$ cat config.mk
export PLATFORM = ihp-sg13g2
export DESIGN_NAME = timestamper_capture_ctrl
export DESIGN_NICKNAME = d
export VERILOG_FILES = /design/src/rtl/timestamper_capture_ctrl.sv
export SDC_FILE = /design/constraint.sdc
export NUM_CORES = 1
export LEC_CHECK = 0
export ABC_AREA = 0
export BUFFER_PORTS_ARGS = -buffer_cell sg13g2_buf_2
export CORE_UTILIZATION = 54
export DETAILED_ROUTE_END_ITERATION = 7
export GPL_TIMING_DRIVEN = 0
export MAX_ROUTING_LAYER = Metal4
export PLACE_DENSITY = 0.85
export SYNTH_ARGS = -nofsm -noshare
export SYNTH_HDL_FRONTEND = slang
export SYNTH_SLANG_ARGS = --single-unit
$ cat constraint.sdc
create_clock -name user_clk -period 1.8 [get_ports user_clk]
set_input_delay 0.18 -clock user_clk [delete_from_list [all_inputs] [get_ports user_clk]]
set_output_delay 0.18 -clock user_clk [all_outputs]
set_load 0.03 [all_outputs]
$ cat src/rtl/timestamper_capture_ctrl.sv
// timestamper_capture_ctrl
//   Sequences one timestamped capture into the sample buffer. The startBuffer
//   register word is decoded into arm / wait_trig / abort / length fields. A
//   rising edge on arm starts a capture. The capture either begins at once or
//   waits for trig_in. N samples are then written to the buffer RAM at
//   incrementing addresses, and the cycle count at capture start is latched.
//
// Ports
//   user_clk    design clock, all logic on the rising edge
//   user_rst    synchronous active-high reset
//   start_reg   startBuffer word: [0] arm, [1] wait_trig, [2] abort,
//               [31:16] length N (0 or > depth means full depth)
//   trig_in     one-cycle trigger pulse
//   data_in     sample data
//   data_valid  data_in valid this cycle
//   buf_we      buffer write enable (registered)
//   buf_addr    buffer write address (registered)
//   buf_data    buffer write data (registered)
//   busy        waiting for a trigger or capturing
//   done        capture complete, held until arm is cleared
//   trig_time   free-running cycle count latched at capture start
//   status      {state[1:0], 13'b0, missed, wr_count[15:0]}
module timestamper_capture_ctrl #(
  parameter int ADDR_W = 10,
  parameter int DATA_W = 32
) (
  input  logic              user_clk,
  input  logic              user_rst,
  input  logic [31:0]       start_reg,
  input  logic              trig_in,
  input  logic [DATA_W-1:0] data_in,
  input  logic              data_valid,
  output logic              buf_we,
  output logic [ADDR_W-1:0] buf_addr,
  output logic [DATA_W-1:0] buf_data,
  output logic              busy,
  output logic              done,
  output logic [31:0]       trig_time,
  output logic [31:0]       status
);

  typedef enum logic [1:0] {
    S_IDLE    = 2'd0,
    S_WAIT    = 2'd1,
    S_CAPTURE = 2'd2,
    S_DONE    = 2'd3
  } state_t;

  // One bit wider than the 16-bit length field so that a full-depth capture
  // of 2^ADDR_W samples (up to ADDR_W = 16) stays representable.
  localparam logic [16:0] DEPTH = 17'd1 << ADDR_W;

  state_t      state, state_n;
  logic        arm_q;
  logic [31:0] ts_cnt;
  logic [16:0] wr_count;
  logic [16:0] n_eff;
  logic        missed;

  logic        arm, wait_trig, abort, arm_rise;
  logic        do_start, do_write, latch_ts;
  logic        unused_bits;

  assign arm         = start_reg[0];
  assign wait_trig   = start_reg[1];
  assign abort       = start_reg[2];
  assign arm_rise    = arm & ~arm_q;
  assign unused_bits = ^start_reg[15:3];

  function automatic logic [16:0] clamp_len(input logic [15:0] len);
    logic [16:0] len_ext;
    len_ext = {1'b0, len};
    if (len == 16'd0 || len_ext > DEPTH) clamp_len = DEPTH;
    else                                 clamp_len = len_ext;
  endfunction

  always_ff @(posedge user_clk) begin
    if (user_rst) state <= S_IDLE;
    else          state <= state_n;
  end

  // Abort overrides everything, including the write strobe of this cycle.
  always_comb begin
    state_n  = state;
    do_start = 1'b0;
    do_write = 1'b0;
    latch_ts = 1'b0;
    if (abort) begin
      state_n = S_IDLE;
    end else begin
      case (state)
        S_IDLE: begin
          if (arm_rise) begin
            do_start = 1'b1;
            if (wait_trig) begin
              state_n = S_WAIT;
            end else begin
              state_n  = S_CAPTURE;
              latch_ts = 1'b1;
            end
          end
        end
        S_WAIT: begin
          if (trig_in) begin
            state_n  = S_CAPTURE;
            latch_ts = 1'b1;
          end else if (!arm) begin
            state_n = S_IDLE;
          end
        end
        S_CAPTURE: begin
          if (data_valid) begin
            do_write = 1'b1;
            if (wr_count == n_eff - 17'd1) state_n = S_DONE;
          end
        end
        S_DONE: begin
          if (!arm) state_n = S_IDLE;
        end
        default: state_n = S_IDLE;
      endcase
    end
  end

  always_ff @(posedge user_clk) begin
    if (user_rst) begin
      arm_q     <= 1'b0;
      ts_cnt    <= 32'd0;
      busy      <= 1'b0;
      done      <= 1'b0;
      buf_we    <= 1'b0;
      buf_addr  <= '0;
      buf_data  <= '0;
      trig_time <= 32'd0;
      wr_count  <= 17'd0;
      n_eff     <= 17'd0;
      missed    <= 1'b0;
    end else begin
      arm_q  <= arm;
      ts_cnt <= ts_cnt + 32'd1;
      busy   <= (state_n == S_WAIT) || (state_n == S_CAPTURE);
      done   <= (state_n == S_DONE);
      buf_we <= do_write;
      if (do_write) begin
        buf_addr <= wr_count[ADDR_W-1:0];
        buf_data <= data_in;
      end
      if (latch_ts) trig_time <= ts_cnt;
      if (abort) begin
        wr_count <= 17'd0;
      end else if (do_start) begin
        wr_count <= 17'd0;
        n_eff    <= clamp_len(start_reg[31:16]);
      end else if (do_write) begin
        wr_count <= wr_count + 17'd1;
      end
      // missed is sticky until the next arm; do_start only occurs in IDLE,
      // so it never collides with a trigger seen during CAPTURE.
      if (do_start)                                     missed <= 1'b0;
      else if (!abort && state == S_CAPTURE && trig_in) missed <= 1'b1;
    end
  end

  assign status = {state, 13'b0, missed, wr_count[15:0]};

endmodule
# Word-level counts from Yosys, hierarchy flattened
# Index checks and enable logic that the tools add are counted.
# op_classes
add_sub_neg	3
n_lt_le_gt_ge	1
eq_ne	7
mux	20
bitwise_logic	3
n_reduce_logical	10
# op_table
operator	count
adder 32 x 1 -> 32 bit (second input constant)	1
adder 17 x 1 -> 17 bit (second input constant)	1
equality test 17 bit	1
subtractor 17 x 1 -> 17 bit (second input constant)	1
greater-than comparator 16 x 11 -> 1 bit (second input constant)	1
zero test 16 bit	1
two-way mux 16 bit	1
two-way mux 2 bit	7
two-way mux 1 bit	10
equality test 2 bit (second input constant)	4
one-hot mux 2 bit (4 select lines)	1
equality test 2 x 1 -> 1 bit (second input constant)	2
OR reduction 3 bit	1
logical AND 1 bit	2
zero test 2 bit	1
logical OR 1 bit	2
inverter 1 bit	2
one-hot mux 1 bit (2 select lines)	1
AND reduction 2 bit	1
OR reduction 2 bit	1
AND 1 bit	1
zero test 1 bit	1
# word_totals
reg_bits	147
out_inout_bits	109
elab_cells	56

# Depth between registers and ports, before layout
# Gate-level depths: netlist (run 1).
# logic_depth
depth_word	8
ltp_mapped	10
mapped_depth_nobuf	6

# Worst setup path before layout (run 1)
# Ideal clock, no wire load.
# synth_timing
path_kind	register -> register
from	register state[1]
to	register wr_count[15]
setup_ps	122
t_arrival_ps	1225
t_required_ps	1678
path_slack_ps	453
stages_incl_launch_ff	8
n_path_buf	1
period_less_slack_ps	1347
cell_sequence	dfrbpq_1 nor2b_2 nand4_1 buf_4 nor4_2 nand4_1 xor2_1 nor2_1
# synth_via
elab_chain_len	4
word_cells_on_any_way	7
# synth_lines
item	line	text
start: declaration	53	state_t state, state_n;
start signal: assignment	79	else state <= state_n;
zero test 2 bit	91	case (state)
two-way mux 1 bit	91	
two-way mux 1 bit	88	if (abort) begin
OR reduction 3 bit (no source line)	-	
end signal: assignment	155	wr_count <= wr_count + 17'd1;
end: declaration	56	logic [16:0] wr_count;
# Parallel ways exist; a longest one is shown, timed or not.
# A chain may end at the register's enable or synchronous reset.

# Worst setup path in the final report (run 1)
# layout_timing
from	register state[0]
to	register trig_time[19]
# layout_via
elab_chain_len	3
word_cells_on_any_way	4
# layout_lines
item	line	text
equality test 2 x 1 -> 1 bit / zero test 2 bit (equally long branches)	91	
one-hot mux 1 bit (2 select lines) *	91	
two-way mux 1 bit *	88	
end signal: assignment	148	if (latch_ts) trig_time <= ts_cnt;
end: declaration	38	output logic [31:0] trig_time,
# Every way passes the cells marked *; elsewhere a longest branch is shown, timed or not.

==> metrics.log, run 1 <==
[metrics] main combinational cell family by area after synthesis: simple AND/OR/NAND/NOR gates
[metrics] Leak: 444 nW
[metrics] die extent in x: 185 um
[metrics] Pins Over Slew Limit: 0
[metrics] worst hold path type: primary input to register
[metrics] # Post-CTS Setup Buffers: 0
[metrics] final-layout setup total negative slack: 0 ns
[metrics] maximum number of pins on one net before global-route repair: 17
[metrics] largest buffer count on any clock path: 3
[metrics] Critical-path top delay cell: sg13g2_nor2b_2
[metrics] Area growth, synth to finish: 40.0%
[metrics] sequential element share of the synthesized area: 56.8%
[metrics] share of cell area taken by muxes after synthesis: 0.895%
[metrics] number of hold buffers added after cts: 37
[metrics] Critical Path Start Type: register
[metrics] number of levels the H-tree was split into: 5
[metrics] Vert. Die Dim: 185 um
[metrics] Cell Pwr Density: 490 nW/um2
[metrics] total number of yosys warnings: 1
[metrics] number of antenna violations at the first check in global routing: 0
[metrics] outcome: finished with violations
[metrics] number of setup violations in the final report: 0
[metrics] kind of end point of the critical path: register
[metrics] number of buffers and inverters on the critical path: 3
[metrics] kind of cell adding the most delay to the critical path: buffers and inverters
[metrics] global-route congestion overflow total: 0
[metrics] Placement Rows: 39
[metrics] post-synthesis compound-gate area fraction: 7.61%
[metrics] floorplan core area: 22100 um2
[metrics] synthesized instance count: 726
[metrics] Iteration-0 DRC Markers: 390
[metrics] gr usage total: 14.7%
[metrics] cell with the most instances after synthesis: sg13g2_nand2_1
[metrics] final period demand of the worst path: 1.53 ns
[metrics] post-layout power: 8.34 mW
[metrics] ratio of cells with drive above 1 in the final layout: 18.2%
[metrics] PnR worst setup slack: 0.267 ns
[metrics] Post-DRT Antenna Nets: 0
[metrics] Final Hold Violating Endpoints: 0
[metrics] cell repeated most along the worst path: sg13g2_buf_1
[metrics] simple-gate share of the synthesized area: 22.5%
[metrics] number of primary I/O pins: 177
[metrics] number of buffers created by CTS: 49
[metrics] share of the clock period used by the worst path after layout: 85.2%
[metrics] Max-Slew Margin vs Limit: 86.4%
[metrics] count of unique library cells instantiated by Yosys: 33
[metrics] net count reported at finish: 1214
[metrics] Syn Area/Cell: 16.8 um2
[metrics] CTS tree: built
[metrics] slew at the pin with the worst max-slew slack: 0.341 ns
[metrics] Arrival @ worst endpoint: 1.75 ns
[metrics] setup repair after global routing missed its margin: false
[metrics] clock root cell: sg13g2_buf_8
[metrics] via count of the routed design: 5941
[metrics] maximum clock skew at final layout: 0.00679 ns
[metrics] clock-pin slew of the registers on the worst-case setup and hold paths: 0.03 ns
[metrics] tap cell count: 0
[metrics] peak supply drop: 13.2 mV
[metrics] predominant post-synthesis flop cell: sg13g2_dfrbpq_1
[metrics] post-synthesis share of cell area spent on xor and xnor gates: 5.97%
[metrics] clock tree sinks: 141
[metrics] maximum achievable frequency: 0.652 GHz
[metrics] setup slack at placement: 0.300 ns
[metrics] total standard cell area after synthesis: 12200 um2
[metrics] number of synthesized register bits: 141
[metrics] port buffer count: 149
[metrics] detailed-route wire length: 27.2 mm
[metrics] Vias per Instance: 5.13
[metrics] Synth area leaders: sg13g2_dfrbpq_1, sg13g2_nand2_1, sg13g2_a21oi_1, sg13g2_buf_1, sg13g2_nor2_1
[metrics] CP Max Fanout: 8
[metrics] average detailed-routed wire length per instance: 23.5 um
[metrics] Starting Density: 55.1%
[metrics] first-pass GRT wire length: 41.9 mm
[metrics] required time of the critical path: 2.02 ns
[metrics] Synth top area share: 56.8%
[metrics] total inserted antenna cells: 0
[metrics] Routability Congestion: 0.687
[metrics] number of global-route vias before repair: 6019
[metrics] path type of the worst setup path: register to register
[metrics] number of gates resized after cts: 0
[metrics] number of iterations in the first detailed-routing pass: 5
[metrics] maximum single-stage delay on the critical path: 0.21 ns
[metrics] max cap viols: 0
[metrics] post-DP HPWL: 19.1 mm
[metrics] synth cell count leaders: sg13g2_nand2_1, sg13g2_dfrbpq_1, sg13g2_a21oi_1
[metrics] cell breakdown of the critical path: nor3_1, nor2b_2, a21o_1, buf_1, buf_1, buf_1, nand2_1, a21oi_1
[metrics] violated checks: fanout limit
[metrics] clock insertion delay at the later pin of the skew report: 0.37 ns
[metrics] pins over their fanout limit: 1
[metrics] die area: 34300 um2
[metrics] remaining design rule violation count: 0
[metrics] largest area contributor in the netlist: sg13g2_dfrbpq_1
==> tightest hold or removal path, cell delays in order <==
cell and delay, ns:
sg13g2_buf_2 0.06, sg13g2_nand2_1 0.03, sg13g2_a21oi_1 0.06
==> path summary, 6_finish.rpt <==
check,startpoint,to,slack (ns),cells past startpoint
min,data_in[7],buf_data[7],0.01,3
min reg2reg,trig_time[5],trig_time[5],0.29,2
max reg2reg,state[0],trig_time[19],0.27,8
max,state[0],trig_time[19],0.27,8
==> power by group <==
part	switching, mW	total [mW]	internal (mW)
combinational	0.168	0.287	0.119
sequential	0.00887	4.28	4.27
clock	1.13	3.78	2.65
==> stage by stage <==
stage	hold slack, ns	cell area (um2)	instances	utilization (%)
after floorplan	0.259	13300	878	-
after global placement	0.277	14600	1027	66.2
after detailed placement	0.287	14800	1058	67.2
after CTS	0.000550	17000	1157	77.1
after global routing	0.00476	17000	1157	77.1
final	0.0149	17000	1157	77.1
==> sequential cells by signal, summed over array words and instances (netlist names), 2 cells and up <==
name	flops
buf_addr	10
trig_time	32
buf_data	32
ts_cnt	32
wr_count	17
state	2
n_eff	11
==> kinds of logic after synthesis <==
group / Yosys count
AOI/OAI and AO/OA: 97
xor gates and xnor gates: 50
other: 2
DFF: 141
buffers and inverters: 97
and+or+nand+nor: 333
muxes: 6
==> cells in the final DEF (no fill, tap or decap), drive strengths merged <==
cell	n
dfrbpq	141
and4	5
a21oi	79
or3	1
a22oi	11
nor2	64
nor4	10
and2	10
nor3	11
xor2	30
nand2	168
a221oi	2
inv	35
tiehi	141
nand3b	4
nand2b	10
nor2b	14
xnor2	20
tielo	13
o21ai	1
mux2	6
nand4	9
dlygate4sd3	37
a21o	4
nand3	17
or2	2
buf	304
and3	8
==> layer usage <==
metal   track usage [%]  wire length, um
Metal2             29.3            15600
Metal5                -                0
Metal4            0.314              971
Metal3             14.5            10700
==> cell type report <==
class,count,area [um2]
Buffer,75,619
Clock buffer,49,1500
Clock inverter,13,70.8
Fill cell,893,5060
Inverter,22,120
Multi-Input combinational cell,486,4500
Sequential cell,141,6910
Tie cell,154,1120
Timing Repair Buffer,217,2180
Note: power is estimated with default switching activity, not from simulation.
==> run 2: changes to the inputs <==
--- a/config.mk
+++ b/config.mk
@@ -6,12 +6,13 @@
 export NUM_CORES = 1
 export LEC_CHECK = 0
 export ABC_AREA = 0
-export BUFFER_PORTS_ARGS = -buffer_cell sg13g2_buf_2
-export CORE_UTILIZATION = 54
+export CORE_MARGIN = 35
+export CORE_UTILIZATION = 60
 export DETAILED_ROUTE_END_ITERATION = 7
+export DONT_BUFFER_PORTS = 1
 export GPL_TIMING_DRIVEN = 0
 export MAX_ROUTING_LAYER = Metal4
-export PLACE_DENSITY = 0.85
+export PLACE_DENSITY = 0.83
 export SYNTH_ARGS = -nofsm -noshare
 export SYNTH_HDL_FRONTEND = slang
 export SYNTH_SLANG_ARGS = --single-unit
==> constraint.sdc (replaced) <==
create_clock -name user_clk -period 1.8 [get_ports user_clk]
set_input_delay 0.09 -clock user_clk [delete_from_list [all_inputs] [get_ports user_clk]]
set_output_delay 0.09 -clock user_clk [all_outputs]
set_load 0.03 [all_outputs]
==> run 2 against run 1 <==
  * The flow still finishes with violations (fanout limit)
  * Non-clock buffer count shrank 135
  * Largest power group unchanged
  * Sequential power hardly changed
  * Wire length is 9.0% higher
  * Critical path depth is the same
  * Clock power is essentially flat
  * Die area grew 32%
==> metrics.log, run 2 (synthesis results as in run 1) <==
[metrics] outcome: finished with violations
[metrics] violated checks: fanout limit
[metrics] Layout Utilization: 82.2% (+5.1 points)
[metrics] largest buffer count on any clock path: 3 (unchanged)
[metrics] average detailed-routed wire length per instance: 29.0 um (+23%)
[metrics] highest-count cells in the layout ignoring fill and taps: sg13g2_nand2_1, sg13g2_tiehi, sg13g2_dfrbpq_1, sg13g2_buf_1, sg13g2_a21oi_1
[metrics] maximum number of pins on one net before global-route repair: 17 (unchanged)
[metrics] number of buffers created by CTS: 49 (unchanged)
[metrics] number of levels the H-tree was split into: 5 (unchanged)
[metrics] CP Max Fanout: 8 (unchanged)
[metrics] final-layout setup total negative slack: 0 ns (unchanged)
[metrics] instance count along the most critical hold path: 4 (+1)
[metrics] clock root cell: sg13g2_buf_8
[metrics] # Post-CTS Setup Buffers: 0 (unchanged)
[metrics] Max-Slew Margin vs Limit: 86.9% (+0.44 points)
[metrics] via count of the routed design: 5699 (-4.1%)
[metrics] clock tree sinks: 141 (unchanged)
[metrics] global-route congestion overflow total: 0 (unchanged)
[metrics] number of antenna violations at the first check in global routing: 0 (unchanged)
[metrics] Metal4 routed WL: 916 um (-5.7%)
[metrics] final period demand of the worst path: 1.61 ns (+0.0782 ns)
[metrics] post-layout power: 8.33 mW (-0.19%)
[metrics] Pins Over Slew Limit: 0 (unchanged)
[metrics] Cell Pwr Density: 524 nW/um2 (+6.8%)
[metrics] clock-pin slew of the registers on the worst-case setup and hold paths: 0.03 ns (about the same)
[metrics] number of primary I/O pins: 177 (unchanged)
[metrics] ratio of cells with drive above 1 in the final layout: 6.16% (-12 points)
[metrics] tightest hold margin: 0.0192 ns (+0.00426 ns)
[metrics] number of global-route vias before repair: 5767 (-4.2%)
[metrics] top routing layer used: Metal4
[metrics] slew at the pin with the worst max-slew slack: 0.330 ns (-0.0112 ns)
[metrics] Vias per Instance: 5.58 (+8.6%)
[metrics] required time of the critical path: 2.01 ns (about the same)
[metrics] Arrival @ worst endpoint: 1.82 ns (+0.07 ns)
[metrics] net count reported at finish: 1079 (-11%)
[metrics] die area: 45100 um2 (+32%)
[metrics] number of setup violations in the final report: 0 (unchanged)
[metrics] most common cell after layout, fill and taps aside: sg13g2_nand2_1
[metrics] detailed-route wire length: 29.7 mm (+9.0%)
[metrics] Routability Congestion: 0.729 (+6.1%)
[metrics] total inserted antenna cells: 0 (unchanged)
[metrics] Critical Path Start Type: register
[metrics] Placement Rows: 36 (-7.7%)
[metrics] tap cell count: 0 (unchanged)
[metrics] Post-DRT Antenna Nets: 0 (unchanged)
[metrics] worst hold path type: primary input to register
[metrics] share of the clock period used by the worst path after layout: 89.5% (+4.3 points)
[metrics] gr usage total: 11.9% (-2.9 points)
[metrics] worst reg2reg path startpoint: state[1]
[metrics] first-pass GRT wire length: 43.9 mm (+4.7%)
[metrics] post-DP HPWL: 21.5 mm (+13%)
[metrics] worst-case hold path end point: buf_addr[0]
[metrics] endpoint of the most critical register-to-register path: buf_data[6]
[metrics] Final Hold Violating Endpoints: 0 (unchanged)
[metrics] Starting Density: 62.9% (+7.8 points)
[metrics] setup slack, reg-to-reg: 0.19 ns (-0.08 ns)
[metrics] kind of end point of the critical path: register
[metrics] setup repair after global routing missed its margin: false
[metrics] path type of the worst setup path: register to register
[metrics] length of routed wiring on Metal2: 15.8 mm (+1.7%)
[metrics] peak supply drop: 5.29 mV (-60%)
[metrics] CTS tree: built
[metrics] leading registers by flop count: buf_data x32, trig_time x32, ts_cnt x32
[metrics] floorplan core area: 19300 um2 (-12%)
[metrics] remaining design rule violation count: 0 (unchanged)
[metrics] Worst R2R Path Depth: 8 (unchanged)
[metrics] maximum achievable frequency: 0.621 GHz (-4.9%)
[metrics] clock insertion delay at the later pin of the skew report: 0.37 ns (about the same)
[metrics] Metal3 routed wirelength: 12.9 mm (+21%)
[metrics] maximum clock skew at final layout: 0.0139 ns (+0.00710 ns)
[metrics] max cap viols: 0 (unchanged)
[metrics] pins over their fanout limit: 1 (unchanged)
[metrics] number of iterations in the first detailed-routing pass: 5 (unchanged)
[metrics] Vert. Die Dim: 212 um (+15%)
[metrics] die extent in x: 212 um (+15%)
[metrics] port buffer count: 0 (-100%)
[metrics] worst hold start: start_reg[2]
[metrics] Iteration-0 DRC Markers: 376 (-3.6%)
[metrics] Area growth, synth to finish: 30.7%
[metrics] Leak: 342 nW (-23%)
run 2: cell count changes in the layout (fill, tap and decap cells not counted):
cell / before / now
sg13g2_dfrbpq_2: 0 / 1
sg13g2_buf_2: 150 / 2
sg13g2_buf_1: 100 / 99
sg13g2_dlygate4sd3_1: 37 / 51
sg13g2_dfrbpq_1: 141 / 140
run 2: through the flow:
stage	cell area (um2)	instances	setup slack [ns]
3_5_place_dp	13500	909	0.147
4_1_cts	15900	1022	0.142
3_3_place_gp	13300	878	0.258
5_1_grt	15900	1022	0.0750
6_report	15900	1022	0.189
2_1_floorplan	13300	878	0.453
run 2: cell type report:
class	instances	area, um2
multi-input cells	486	4500
clock inverters	13	70.8
clock buffers	49	1500
plain buffers	75	619
flip-flops and latches	141	6910
inverters	22	120
repair buffers	82	1060
tie cells	154	1120
fillers	651	3430
run 2: where the power goes:
| group | switching (mW) | total [mW] | internal, mW |
|---|---|---|---|
| Combinational | 0.151 | 0.251 | 0.0998 |
| Sequential | 0.0218 | 4.29 | 4.27 |
| Clock | 1.13 | 3.79 | 2.65 |
| Total | 1.31 | 8.33 | 7.02 |
run 2: what timing repair did:
action | in CTS | in global routing
endpoints found under the setup margin | 0 | 2
hold endpoints to repair | 50 | 0
hold buffers | 51 | 0
gates resized for setup | 0 | 2
run 2: worst max-delay path, stage by stage, from the launching register on:
cell and delay (ns):
sg13g2_dfrbpq_2 0.25, sg13g2_nor2b_2 0.17, sg13g2_and3_1 0.13, sg13g2_buf_1 0.11, sg13g2_buf_2 0.16, sg13g2_buf_1 0.14
sg13g2_buf_1 0.20, sg13g2_nand2_1 0.14, sg13g2_a21oi_1 0.15
run 2: worst max-delay path by stage:
stage          startpoint             to  slack [ns]  cells past startpoint
6_report         state[1]    buf_data[6]        0.19                      8
3_3_place_gp     state[1]   wr_count[15]        0.26                      7
2_1_floorplan    state[1]   wr_count[15]        0.45                      7
5_1_grt          state[0]  trig_time[29]        0.08                      8
3_5_place_dp     state[1]       state[0]        0.15                      8
4_1_cts          state[1]           done        0.14                      8
run 2: routing by layer:
| layer | up-vias | GRT usage, % |
|---|---|---|
| Metal4 | 0 | 0.0287 |
| Metal3 | 170 | 13.4 |
| Metal1 | 2897 | - |
| Metal5 | - | - |
| Metal2 | 2632 | 21.7 |
==> run 3: changes to the inputs <==
==> config.mk (replaced) <==
export PLATFORM = ihp-sg13g2
export DESIGN_NAME = timestamper_capture_ctrl
export DESIGN_NICKNAME = d
export VERILOG_FILES = /design/src/rtl/timestamper_capture_ctrl.sv
export SDC_FILE = /design/constraint.sdc
export NUM_CORES = 1
export LEC_CHECK = 0
export BUFFER_PORTS_ARGS = -buffer_cell sg13g2_buf_2
export CORE_MARGIN = 35
export CORE_UTILIZATION = 54
export DETAILED_ROUTE_END_ITERATION = 7
export GPL_TIMING_DRIVEN = 0
export MAX_ROUTING_LAYER = Metal4
export PLACE_DENSITY = 0.85
export SLEW_MARGIN = 20
export SYNTH_ARGS = -nofsm -noshare
export SYNTH_HDL_FRONTEND = slang
export SYNTH_SLANG_ARGS = --single-unit
==> run 3 against run 2 <==
  * The flow still finishes with violations (fanout limit)
  * First-iteration DRC count up 16%
  * Setup slack worse by 0.075 ns
  * Combinational power up 26%
  * Wire length up 14%
  * Largest cell class unchanged
  * Highest routed layer unchanged
==> metrics.log, run 3 (synthesis results as in run 1) <==
[metrics] number of iterations in the first detailed-routing pass: 5 (unchanged)
[metrics] clock-pin slew of the registers on the worst-case setup and hold paths: 0.03 ns (about the same)
[metrics] final-layout setup total negative slack: 0 ns (unchanged)
[metrics] kind of end point of the critical path: register
[metrics] highest-count cells in the layout ignoring fill and taps: sg13g2_nand2_1, sg13g2_buf_2, sg13g2_dfrbpq_1, sg13g2_tiehi, sg13g2_buf_1
[metrics] CP Max Fanout: 5 (-3)
[metrics] via count of the routed design: 6312 (+11%)
[metrics] Vert. Die Dim: 220 um (+3.6%)
[metrics] Iteration-0 DRC Markers: 436 (+16%)
[metrics] die area: 48400 um2 (+7.4%)
[metrics] maximum clock skew at final layout: 0.00944 ns (-0.00445 ns)
[metrics] instance count along the most critical hold path: 4 (unchanged)
[metrics] number of buffers created by CTS: 49 (unchanged)
[metrics] post-layout power: 8.44 mW (+1.4%)
[metrics] number of global-route vias before repair: 6339 (+9.9%)
[metrics] share of the clock period used by the worst path after layout: 93.7% (+4.2 points)
[metrics] remaining design rule violation count: 0 (unchanged)
[metrics] port buffer count: 149 (+149)
[metrics] final period demand of the worst path: 1.69 ns (+0.0752 ns)
[metrics] number of antenna violations at the first check in global routing: 0 (unchanged)
[metrics] path type of the worst setup path: register to register
[metrics] endpoint of the most critical register-to-register path: n_eff[10]
[metrics] ratio of cells with drive above 1 in the final layout: 18.0% (+12 points)
[metrics] length of routed wiring on Metal2: 18.1 mm (+15%)
[metrics] CTS tree: built
[metrics] average detailed-routed wire length per instance: 29.0 um (about the same)
[metrics] PnR worst setup slack: 0.113 ns (-0.0752 ns)
[metrics] violated checks: fanout limit
[metrics] Placement Rows: 38 (+5.6%)
[metrics] worst hold path type: primary input to register
[metrics] number of setup violations in the final report: 0 (unchanged)
[metrics] setup slack, reg-to-reg: 0.11 ns (-0.08 ns)
[metrics] Pins Over Slew Limit: 0 (unchanged)
[metrics] clock insertion delay at the later pin of the skew report: 0.38 ns (about the same)
[metrics] first-pass GRT wire length: 49.2 mm (+12%)
[metrics] worst reg2reg path startpoint: state[0]
[metrics] Max-Slew Margin vs Limit: 86.5% (-0.31 points)
[metrics] slew at the pin with the worst max-slew slack: 0.337 ns (+0.00778 ns)
[metrics] number of primary I/O pins: 177 (unchanged)
[metrics] number of levels the H-tree was split into: 5 (unchanged)
[metrics] total inserted antenna cells: 0 (unchanged)
[metrics] outcome: finished with violations
[metrics] Metal4 routed WL: 1.52 mm (+66%)
[metrics] Vias per Instance: 5.39 (-3.3%)
[metrics] setup slack at placement: 0.267 ns (+0.120 ns)
[metrics] post-DP HPWL: 22.3 mm (+3.8%)
[metrics] tap cell count: 0 (unchanged)
[metrics] Area growth, synth to finish: 41.6%
[metrics] leading registers by flop count: buf_data x32, trig_time x32, ts_cnt x32
[metrics] most common cell after layout, fill and taps aside: sg13g2_nand2_1
[metrics] global-route congestion overflow total: 0 (unchanged)
[metrics] Metal3 routed wirelength: 14.3 mm (+10%)
[metrics] peak supply drop: 13.4 mV (+150%)
[metrics] clock tree sinks: 141 (unchanged)
[metrics] Worst R2R Path Depth: 7 (-1)
[metrics] detailed-route wire length: 34.0 mm (+14%)
[metrics] Post-DRT Antenna Nets: 0 (unchanged)
[metrics] Routability Congestion: 0.737 (+1.2%)
[metrics] max cap viols: 0 (unchanged)
[metrics] clock root cell: sg13g2_buf_8
[metrics] worst hold start: data_valid
[metrics] Critical Path Start Type: register
[metrics] largest buffer count on any clock path: 3 (unchanged)
[metrics] Arrival @ worst endpoint: 1.93 ns (+0.11 ns)
[metrics] gr usage total: 12.5% (+0.68 points)
[metrics] net count reported at finish: 1227 (+14%)
[metrics] pins over their fanout limit: 1 (unchanged)
[metrics] Final Hold Violating Endpoints: 0 (unchanged)
[metrics] maximum achievable frequency: 0.593 GHz (-4.5%)
[metrics] Cell Pwr Density: 490 nW/um2 (-6.4%)
[metrics] worst-case hold path end point: buf_addr[0]
[metrics] maximum number of pins on one net before global-route repair: 17 (unchanged)
[metrics] Starting Density: 56.5% (-6.4 points)
[metrics] required time of the critical path: 2.04 ns (+0.03 ns)
[metrics] die extent in x: 220 um (+3.6%)
[metrics] floorplan core area: 21500 um2 (+11%)
[metrics] Leak: 404 nW (+18%)
run 3: worst max-delay path by stage:
stage | from | to | slack [ns]
floorplan | state[1] | wr_count[15] | 0.45
global placement | ts_cnt[0] | ts_cnt[31] | 0.37
detailed placement | state[1] | busy | 0.27
CTS | state[0] | n_eff[10] | 0.12
global route | state[0] | n_eff[10] | -0.003
finish | state[0] | n_eff[10] | 0.11
run 3: layer usage:
| layer | vias to the layer above | global-route usage [%] | share of wire [%] |
|---|---|---|---|
| Metal1 | 3181 | - | - |
| Metal2 | 2922 | 23.3 | 53 |
| Metal3 | 209 | 13.7 | 42 |
| Metal4 | 0 | 0.311 | 4.5 |
| Metal5 | - | - | 0 |
run 3: area by class of cell:
class                           instances  area [um2]
Clock inverter                         13        70.8
Clock buffer                           49        1500
Timing Repair Buffer                  230        2380
Multi-Input combinational cell        486        4510
Tie cell                              154        1120
Buffer                                 75         619
Fill cell                             821        4290
Inverter                               22         120
Sequential cell                       141        6910
run 3: metrics by stage:
step           cells  hold slack (ns)  instance area [um2]  util [%]
4_1_cts         1168           0.0227                17200      80.0
3_5_place_dp    1058            0.266                14800      69.0
2_1_floorplan    878            0.187                13300         -
3_3_place_gp    1027            0.261                14600      67.9
6_report        1170           0.0499                17200      80.1
5_1_grt         1170           0.0545                17200      80.1
run 3: power by group:
group | switching (mW) | internal (mW)
combinational | 0.185 | 0.132
clock | 1.19 | 2.65
sequential | 0.00992 | 4.27
run 3: what timing repair did:
item,in CTS,in global routing
hold buffers,48,0
setup endpoints to repair,0,1
resized for setup,0,1
hold endpoints to repair,46,0
setup buffers,0,2
run 3: worst max-delay path, cell delays in order, from the launching register on:
cell                  delay (ns)
sg13g2_dfrbpq_1             0.22
sg13g2_nor3_2               0.14
sg13g2_nor2b_2              0.16
sg13g2_nand3b_1             0.12
sg13g2_nor2_1               0.07
sg13g2_dlygate4sd3_1        0.38
sg13g2_a21oi_1              0.07
sg13g2_dlygate4sd3_1        0.39
